**config.mk**
```make
export PLATFORM = asap7
export DESIGN_NAME = btn_debounce_edge_flat
export DESIGN_NICKNAME = d
export VERILOG_FILES = /design/src/rtl/debounce_pkg.sv /design/src/rtl/btn_debounce_edge_if.sv /design/src/rtl/sync_chain.sv /design/src/rtl/btn_debounce_edge.sv /design/src/flat_wrapper.sv
export SDC_FILE = /design/constraint.sdc
export NUM_CORES = 1
export LEC_CHECK = 0
export ABC_AREA = 1
export BUFFER_PORTS_ARGS = -buffer_cell BUFx2_ASAP7_75t_R
export CELL_PAD_IN_SITES_DETAIL_PLACEMENT = 1
export CELL_PAD_IN_SITES_GLOBAL_PLACEMENT = 2
export CORE_MARGIN = 1
export CORE_UTILIZATION = 39
export CORNER = BC
export DETAILED_ROUTE_END_ITERATION = 6
export PLACE_DENSITY = 0.76
export SETUP_SLACK_MARGIN = 20.0
export SYNTH_ARGS = -nofsm -noshare
export SYNTH_HDL_FRONTEND = slang
export SYNTH_SLANG_ARGS = --single-unit
```
**constraint.sdc**
```tcl
# times in ps, capacitances in fF
create_clock -name clk -period 190 [get_ports clk]
set_clock_uncertainty 15 [all_clocks]
set_input_delay 9.5 -clock clk [delete_from_list [all_inputs] [get_ports clk]]
set_output_delay 9.5 -clock clk [all_outputs]
set_load 2 [all_outputs]
```
**src/rtl/debounce_pkg.sv**
```systemverilog
// Shared types and defaults for the button debouncer and its neighbours.
package debounce_pkg;

    typedef enum logic [1:0] {
        STABLE_LOW  = 2'b00,
        WAIT_HIGH   = 2'b01,
        STABLE_HIGH = 2'b11,
        WAIT_LOW    = 2'b10
    } state_t;

    localparam int unsigned DEF_SYNC_STAGES = 2;
    localparam int unsigned DEF_CNT_MAX     = 16;

endpackage

```
**src/rtl/btn_debounce_edge_if.sv**
```systemverilog
// Button-side bundle: raw level in, debounced level, edge strobes and busy out.
interface btn_debounce_edge_if;

    logic btn_in;
    logic db_out;
    logic rise;
    logic fall;
    logic busy;

    modport master (output btn_in, input db_out, input rise, input fall, input busy);
    modport slave  (input btn_in, output db_out, output rise, output fall, output busy);

endinterface

```
**src/rtl/sync_chain.sv**
```systemverilog
// N-flop metastability synchronizer with asynchronous active-low clear.
module sync_chain #(
    parameter int unsigned N = 2
) (
    input  logic clk,
    input  logic rst_n,
    input  logic d,
    output logic q
);

    if (N < 2) begin : gen_bad_n
        $error("sync_chain: N must be >= 2");
    end

    logic [N-1:0] chain_q;

    always_ff @(posedge clk or negedge rst_n) begin
        if (!rst_n) begin
            chain_q <= '0;
        end else begin
            chain_q <= {chain_q[N-2:0], d};
        end
    end

    assign q = chain_q[N-1];

endmodule

```
**src/rtl/btn_debounce_edge.sv**
```systemverilog
// Debounces a raw button into a registered level plus single-cycle rise/fall strobes.
module btn_debounce_edge
    import debounce_pkg::*;
#(
    parameter int unsigned SYNC_STAGES = DEF_SYNC_STAGES,
    parameter int unsigned CNT_MAX     = DEF_CNT_MAX
) (
    input logic                clk,
    input logic                rst_n,
    btn_debounce_edge_if.slave bus
);

    localparam int unsigned     CNT_W    = $clog2(CNT_MAX);
    localparam logic [CNT_W-1:0] CNT_LAST = CNT_W'(CNT_MAX - 1);

    if (SYNC_STAGES < 2) begin : gen_bad_sync
        $error("btn_debounce_edge: SYNC_STAGES must be >= 2");
    end
    if (CNT_MAX < 2) begin : gen_bad_cnt
        $error("btn_debounce_edge: CNT_MAX must be >= 2");
    end

    logic             s;
    state_t           state_q, state_d;
    logic [CNT_W-1:0] cnt_q, cnt_d;
    logic             db_q, db_d;
    logic             rise_q, rise_d;
    logic             fall_q, fall_d;

    sync_chain #(
        .N (SYNC_STAGES)
    ) u_sync (
        .clk   (clk),
        .rst_n (rst_n),
        .d     (bus.btn_in),
        .q     (s)
    );

    always_ff @(posedge clk or negedge rst_n) begin
        if (!rst_n) begin
            state_q <= STABLE_LOW;
            cnt_q   <= '0;
            db_q    <= 1'b0;
            rise_q  <= 1'b0;
            fall_q  <= 1'b0;
        end else begin
            state_q <= state_d;
            cnt_q   <= cnt_d;
            db_q    <= db_d;
            rise_q  <= rise_d;
            fall_q  <= fall_d;
        end
    end

    always_comb begin
        state_d = state_q;
        case (state_q)
            STABLE_LOW:  if (s) state_d = WAIT_HIGH;
            WAIT_HIGH: begin
                if (!s)                    state_d = STABLE_LOW;
                else if (cnt_q == CNT_LAST) state_d = STABLE_HIGH;
            end
            STABLE_HIGH: if (!s) state_d = WAIT_LOW;
            WAIT_LOW: begin
                if (s)                     state_d = STABLE_HIGH;
                else if (cnt_q == CNT_LAST) state_d = STABLE_LOW;
            end
            default:     state_d = STABLE_LOW;
        endcase
    end

    // Any opposite sample while waiting leaves cnt_d at zero, restarting qualification.
    always_comb begin
        cnt_d  = '0;
        db_d   = db_q;
        rise_d = 1'b0;
        fall_d = 1'b0;
        case (state_q)
            WAIT_HIGH: begin
                if (s) begin
                    if (cnt_q == CNT_LAST) begin
                        db_d   = 1'b1;
                        rise_d = 1'b1;
                    end else begin
                        cnt_d = cnt_q + CNT_W'(1);
                    end
                end
            end
            WAIT_LOW: begin
                if (!s) begin
                    if (cnt_q == CNT_LAST) begin
                        db_d   = 1'b0;
                        fall_d = 1'b1;
                    end else begin
                        cnt_d = cnt_q + CNT_W'(1);
                    end
                end
            end
            default: ;
        endcase
    end

    assign bus.db_out = db_q;
    assign bus.rise   = rise_q;
    assign bus.fall   = fall_q;
    assign bus.busy   = (state_q == WAIT_HIGH) || (state_q == WAIT_LOW);

endmodule

```
**src/flat_wrapper.sv**
```systemverilog
// flat-port wrapper written by rule: the top's interface ports become plain ports
module btn_debounce_edge_flat import debounce_pkg::*;
#(
    parameter int unsigned SYNC_STAGES = DEF_SYNC_STAGES,
    parameter int unsigned CNT_MAX     = DEF_CNT_MAX
)
  (clk, rst_n, bus_btn_in, bus_db_out, bus_rise, bus_fall, bus_busy);
  btn_debounce_edge_if bus_i ();
  input logic clk;
  input logic rst_n;
  input wire logic [$bits(bus_i.btn_in)-1:0] bus_btn_in;
  output wire logic [$bits(bus_i.db_out)-1:0] bus_db_out;
  output wire logic [$bits(bus_i.rise)-1:0] bus_rise;
  output wire logic [$bits(bus_i.fall)-1:0] bus_fall;
  output wire logic [$bits(bus_i.busy)-1:0] bus_busy;
  assign bus_i.btn_in = bus_btn_in;
  assign bus_db_out = bus_i.db_out;
  assign bus_rise = bus_i.rise;
  assign bus_fall = bus_i.fall;
  assign bus_busy = bus_i.busy;
  btn_debounce_edge #(.SYNC_STAGES(SYNC_STAGES), .CNT_MAX(CNT_MAX)) u_core (.clk(clk), .rst_n(rst_n), .bus(bus_i));
endmodule
```
==> reports/qor.csv, run 1 <==
stage,metric,value,unit
status,status,"complete, no violations",
synthesis,yosysSeqAreaShare,0.5406,
sta,fin_tns_setup,0,ps
placement,place_hpwl,76.70,um
finish,n_fill_cell,133,
clock_network,clk_pin_slew_worst_paths,15,ps
worst_setup_path,rr_endpoint,u_core.cnt_q[3],
worst_setup_path,path_depth,2,
finish,finalNonFillerCells,104,
placement,dp.cells,92,
floorplanning,die_w,6.447,um
grt,grt_first_pass_wirelength,202,um
worst_setup_path,required,166,ps
power,powerDensity,12800,nW/um2
finish,seq_area,4.170,um2
detailed_routing,vias,428,
clock_network,cts.path.max_buffers,2,
detailed_routing,first_pass_iters,2,
sta,slew_headroom,0.8339,
clock_network,htree_levels,1,
power,p_leak,0.004464,uW
worst_setup_path,crit_type,register to output pin,
worst_setup_path,reg2reg_slack,43,ps
finish,layout-drive-gt1-share,0.4306,
sta,slew_violations,0,
grt,grt_max_degree,12,
sta,rsz0062_at_grt,no,
placement,port_buffers,6,
grt,grt_pass1_vias,446,
synthesis,syn-instance-count,44,
detailed_routing,wirelength,110,um
floorplanning,rows,16,
placement,gp_congestion,0.4671,
flow_run,drv_cap,0,
finish,multi_input_area,3.062,um2
power,ir_drop,3.139,mV
floorplanning,core,18.90,um2
floorplanning,pin_count,7,
worst_setup_path,cp_data_arrival_time,139,ps
worst_setup_path,endpoint_kind,output pin,
clock_network,clk_latency,30,ps
sta,min_period,163.6,ps
clock_network,cts_sinks,11,
worst_setup_path,slowest_stage,DFFASRHQNx1,
finish,antennaDiodeCount,0,
detailed_routing,wl_per_cell,1.058,um
sta,hold_viol,0,
floorplanning,die_y,6.447,um
clock_network,cts_tree,done,
synthesis,ys_types,14,
finish,fin_nets,76,
clock_network,cts_inserted_buffers,3,
synthesis,syn_area_per_cell,0.1753,um2
worst_setup_path,cp_slowest_stage_delay,63,ps
min_path,hold_path_class,primary input to async pin,
worst_setup_path,crit_start,u_core.state_q[0],
grt,grt_util_all_layers,0.04045,
finish,syn2layout_area_growth,34.78,%
clock_network,clockRootBuffer,BUFx2,
synthesis,synth.cell_area,7.713,um2
worst_setup_path,path_buf_inv,1,
worst_setup_path,crit_path_max_fanout,4,
worst_setup_path,crit_family,flip-flops,
worst_setup_path,endpoint,bus_busy,
synthesis,yosys_warnings,1,
sta,tightest_slew,53.16,ps
sta,setup_viol,0,
detailed_routing,vias_per_cell,4.115,
worst_setup_path,r2r_cells,4,
finish,final_util,0.5502,
detailed_routing,drt_iter0_drc,10,
detailed_routing,drc,0,
synthesis,yosys_register_bits,11,
grt,global_route.overflow_total,0,
sta,fmax,6.114,GHz
sta,holdWs,10.11,ps
floorplanning,initial_utilization,0.4082,
worst_setup_path,path_cells,XOR2x2 > BUFx2,
worst_setup_path,cp-start-kind,register,
worst_setup_path,r2r-start,u_core.cnt_q[0],
detailed_routing,ant_nets,0,
sta,finalCritPeriodShare,0.8609,
floorplanning,dieArea,41.56,um2
## cells in the mapped netlist, drive strengths merged
cell type | count | area, um2
OAI21 | 3 | 0.3499
NAND2 | 4 | 0.3499
XOR2 | 2 | 0.3208
NOR2 | 9 | 1.021
XNOR2 | 2 | 0.3208
TIEHI | 1 | 0.04374
OA21 | 1 | 0.1021
NAND3 | 2 | 0.4520
INV | 8 | 0.4374
AND2 | 1 | 0.1458
DFFASRHQN | 11 | 4.170
## power by group
part / leakage (uW) / switching [uW] / internal [uW]
registers: 0.00116 / 3.44 / 56.4
logic: 0.00313 / 8.16 / 7.75
clock network: 0.000174 / 29.4 / 27.9
total: 0.00446 / 41.0 / 92.0
## cells in the final DEF, fill, tap and decap left out
cell | netlist | layout
BUFx2 | 0 | 18
DFFASRHQNx1 | 11 | 11
TIEHIx1 | 1 | 11
INVx1 | 6 | 6
NOR2x1 | 5 | 5
NOR2x2 | 4 | 4
NAND2x1 | 4 | 4
OAI21x1 | 3 | 3
XOR2x2 | 2 | 2
INVx4 | 2 | 2
XNOR2x2 | 2 | 2
AND2x4 | 1 | 1
NAND3x2 | 1 | 1
OA21x2 | 1 | 1
NAND3x1 | 1 | 1
## stage by stage
stage	total power (uW)	setup WS [ps]	instance area [um2]
2_1_floorplan	69.84	49.35	8.150
3_5_place_dp	73.38	45.04	9.521
4_1_cts	133.8	25.64	10.40
6_report	133.0	26.43	10.40
3_3_place_gp	73.32	43.68	9.521
5_1_grt	137.3	23.33	10.40
## state kept, by name (all words and copies together), names as in the netlist
register / count
u_core.state_q: 2
u_core.bus.fall: 1
u_core.cnt_q: 4
u_core.bus.db_out: 1
u_core.u_sync.chain_q: 2
u_core.bus.rise: 1
## worst min path at each step
stage	to	slack (ps)	cells after the start
final	u_core.bus.fall	10	5
after CTS	u_core.u_sync.chain_q[0]	9	5
after detailed placement	u_core.u_sync.chain_q[0]	-4	1
after global routing	u_core.u_sync.chain_q[0]	10	5
after floorplan	u_core.bus.db_out	-22	0
after global placement	u_core.u_sync.chain_q[0]	-4	1
## layer usage
metal | vias up | global-route usage | wire (um)
M1 | 172 | - | -
M2 | 233 | 0.07692 | 41
M3 | 14 | 0.07427 | 53
M4 | 9 | 0.02020 | 8
M5 | 0 | 0.03002 | 7
M6 | 0 | 0 | 0
M7 | - | 0 | 0
## layout make-up
| type | count | area share |
|---|---|---|
| tap | 32 | 0.08976 |
| clock buffer | 4 | 0.02805 |
| sequential | 11 | 0.4011 |
| inverter | 8 | 0.04208 |
| multi-input combinational | 24 | 0.2945 |
| tie | 11 | 0.04628 |
| timing repair buffer | 14 | 0.09818 |
## repair_timing
action | CTS | global route
hold buffers | 8 | 0
setup buffers | 0 | 0
endpoints found under the hold margin | 12 | 0
gates resized for setup | 0 | 0
## cell families after synthesis
family / share of synthesized area
other cells: 0.005671
compound gates: 0.05860
buf+inv: 0.05671
simple gates: 0.2552
flops: 0.5406
xor+xnor: 0.08318
## worst reg2reg max path, delay by kind of cell (launching register included)
| kind | cells | stage delay (ps) |
|---|---|---|
| flip-flops | 1 | 53 |
| AND/OR/NAND/NOR | 3 | 39 |
| XOR/XNOR | 1 | 28 |
Power figures use the tool's default switching activity.
==> run 2: changes to the inputs <==
--- a/config.mk
+++ b/config.mk
@@ -10,11 +10,13 @@
 export CELL_PAD_IN_SITES_DETAIL_PLACEMENT = 1
 export CELL_PAD_IN_SITES_GLOBAL_PLACEMENT = 2
 export CORE_MARGIN = 1
-export CORE_UTILIZATION = 39
+export CORE_UTILIZATION = 37
 export CORNER = BC
 export DETAILED_ROUTE_END_ITERATION = 6
-export PLACE_DENSITY = 0.76
+export PLACE_DENSITY = 0.75
 export SETUP_SLACK_MARGIN = 20.0
 export SYNTH_ARGS = -nofsm -noshare
 export SYNTH_HDL_FRONTEND = slang
+export SYNTH_HIERARCHICAL = 1
+export SYNTH_MINIMUM_KEEP_SIZE = 0
 export SYNTH_SLANG_ARGS = --single-unit
==> run 2 against run 1 <==
  * Final cell count rose by 4.8%
  * Synthesized cell count rose by 16%
  * Via count rose by 4.0%
  * Sequential share of layout area rose by 0.23 points
  * Synthesized area rose by 0.75%
  * Combinational power rose by 4%
  * Routed wire length fell by 11%
  * Sequential cell count did not move
  * Largest power group unchanged
==> reports/qor.csv, run 2 <==
stage,metric,value,unit
detailed_routing,ant_nets,0,
placement,place_hpwl,75.40,um
worst_setup_path,cp-start-kind,register,
synthesis,yosys_warnings,34,
grt,grt_pass1_vias,455,
finish,fin_nets,81,
floorplanning,die_w,6.582,um
synthesis,syn_area_per_cell,0.1524,um2
clock_network,clk_pin_slew_worst_paths,15,ps
finish,antennaDiodeCount,0,
synthesis,synth_ff_type,DFFASRHQNx1,
sta,rsz0062_at_grt,no,
synthesis,synth_top_area_frac,0.5366,
grt,grt_util_all_layers,0.03502,
sta,finalCritPeriodShare,0.8373,
grt,grt_first_pass_wirelength,183,um
sta,fin_tns_setup,0,ps
floorplanning,dieArea,43.32,um2
synthesis,yosysMostFrequentCell,DFFASRHQNx1,
clock_network,clockRootBuffer,BUFx2,
worst_setup_path,crit_type,register to output pin,
worst_setup_path,cp_data_arrival_time,135,ps
power,ir_drop,3.911,mV
synthesis,synthTopCellsByArea,"DFFASRHQNx1, OAI21x1, NAND2x2",
power,p_leak,0.004251,uW
clock_network,htree_levels,1,
finish,largest_register,u_core/cnt_q,
clock_network,cts_tree,done,
floorplanning,rows,16,
placement,preCtsSetupSlack,36.00,ps
clock_network,cts_resized,0,
floorplanning,core,19.60,um2
synthesis,synth.cell_area,7.771,um2
finish,final_common_cell,BUFx2,
worst_setup_path,endpoint_kind,output pin,
finish,final_util,0.5275,
power,powerDensity,12760,nW/um2
sta,tightest_slew,45.12,ps
worst_setup_path,path_cells,XOR2x2 > BUFx2,
finish,layout-drive-gt1-share,0.3766,
clock_network,clk_latency,29,ps
placement,port_buffers,6,
finish,largest_register_ff_count,4,
sta,min_period,159.1,ps
detailed_routing,first_pass_iters,2,
synthesis,ys_async_sr_fraction,1.000,
worst_setup_path,crit_path_max_fanout,4,
detailed_routing,wirelength,98,um
grt,global_route.overflow_total,0,
sta,hold_viol,0,
detailed_routing,vias,445,
sta,setup_slack,30.92,ps
sta,setup_viol,0,
synthesis,yosys.area.top_type,DFFASRHQNx1,
worst_setup_path,slowest_stage,DFFASRHQNx1,
synthesis,ys_top_cells_by_count,"DFFASRHQNx1, INVx1, NOR2x1, OAI21x1",
detailed_routing,drt_iter0_drc,4,
finish,layout_common_cells,"BUFx2, DFFASRHQNx1, TIEHIx1",
clock_network,cts.path.max_buffers,2,
floorplanning,initial_utilization,0.3966,
floorplanning,die_y,6.582,um
detailed_routing,drc,0,
synthesis,syn-instance-count,51,
floorplanning,pin_count,7,
finish,syn2layout_area_growth,33.02,%
worst_setup_path,cp_slowest_stage_delay,59,ps
sta,slew_headroom,0.8590,
sta,slew_violations,0,
clock_network,cts_sinks,11,
sta,holdWs,9.279,ps
placement,gp_congestion,0.4721,
status,status,"complete, no violations",
grt,grt_max_degree,12,
worst_setup_path,required,166,ps
detailed_routing,vias_per_cell,4.083,
synthesis,yosysSeqAreaShare,0.5366,
detailed_routing,wl_per_cell,0.8991,um
clock_network,cts_inserted_buffers,3,
sta,fmax,6.286,GHz
synthesis,yosys_register_bits,11,
synthesis,ys_types,16,
finish,reg.largest.list,"u_core/cnt_q x4, u_core/state_q x2, u_core/u_sync/chain_q x2",
min_path,hold_path_class,primary input to async pin,
flow_run,drv_cap,0,
-- run 2: timing repair --
item                                   in CTS  in global routing
endpoints found under the hold margin      12                  0
setup buffers                               0                  0
hold buffers                                8                  0
-- run 2: worst paths after layout --
check	startpoint	to	slack [ps]	cells after the start
max in group asynchronous	rst_n	u_core/u_sync/chain_q[1]	139	5
min in group clk	bus_btn_in	u_core/u_sync/chain_q[0]	12	5
hold / removal	rst_n	u_core/bus.db_out	9	5
setup / recovery	u_core/state_q[1]	bus_busy	31	2
setup reg to reg	u_core/state_q[1]	u_core/bus.db_out	36	5
hold reg to reg	u_core/u_sync/chain_q[0]	u_core/u_sync/chain_q[1]	20	1
-- run 2: kinds of logic (layout without fill, tap and decap cells) --
group,count (synthesis),count (layout),share of synthesized area
AOI/OAI and AO/OA,5,5,0.07505
xor gates and xnor gates,2,2,0.04128
buffers and inverters,14,31,0.09568
DFF,11,11,0.5366
other,2,11,0.01126
and+or+nand+nor,17,17,0.2402
-- run 2: per-layer routing --
metal,vias to the layer above,routed length [um],global-route usage
M4,7,7,0.01782
M7,-,0,0
M5,0,3,0.02231
M3,17,50,0.06886
M6,0,0,0
M2,235,36,0.06385
M1,186,-,-
-- run 2: cell type report --
type | instances | area, um2
clock buffers | 4 | 0.2916
fillers | 147 | 9.258
inverters | 13 | 0.6707
multi-input cells | 24 | 2.770
flip-flops and latches | 11 | 4.170
well taps | 32 | 0.9331
tie cells | 11 | 0.4811
repair buffers | 14 | 1.021
-- run 2: per-stage QoR --
stage,std cells,instance area (um2),power [uW]
2_1_floorplan,60,8.165,70.05
5_1_grt,109,10.34,137.2
3_5_place_dp,97,9.462,73.19
6_report,109,10.34,131.9
3_3_place_gp,97,9.462,73.22
4_1_cts,109,10.34,132.6
-- run 2: critical path, delay by kind of cell (launching register included) --
kind                   cells  cell delay (ps)
XOR/XNOR                   1               31
flip-flops                 1               59
buffers and inverters      1               15
-- run 2: power by group --
| part | leakage, uW | switching, uW | total [uW] | internal, uW |
|---|---|---|---|---|
| Clock | 0.000174 | 28.8 | 56.7 | 27.9 |
| Combinational | 0.00291 | 9.41 | 16.5 | 7.08 |
| Sequential | 0.00116 | 2.38 | 58.8 | 56.4 |
| Total | 0.00425 | 40.5 | 132 | 91.4 |
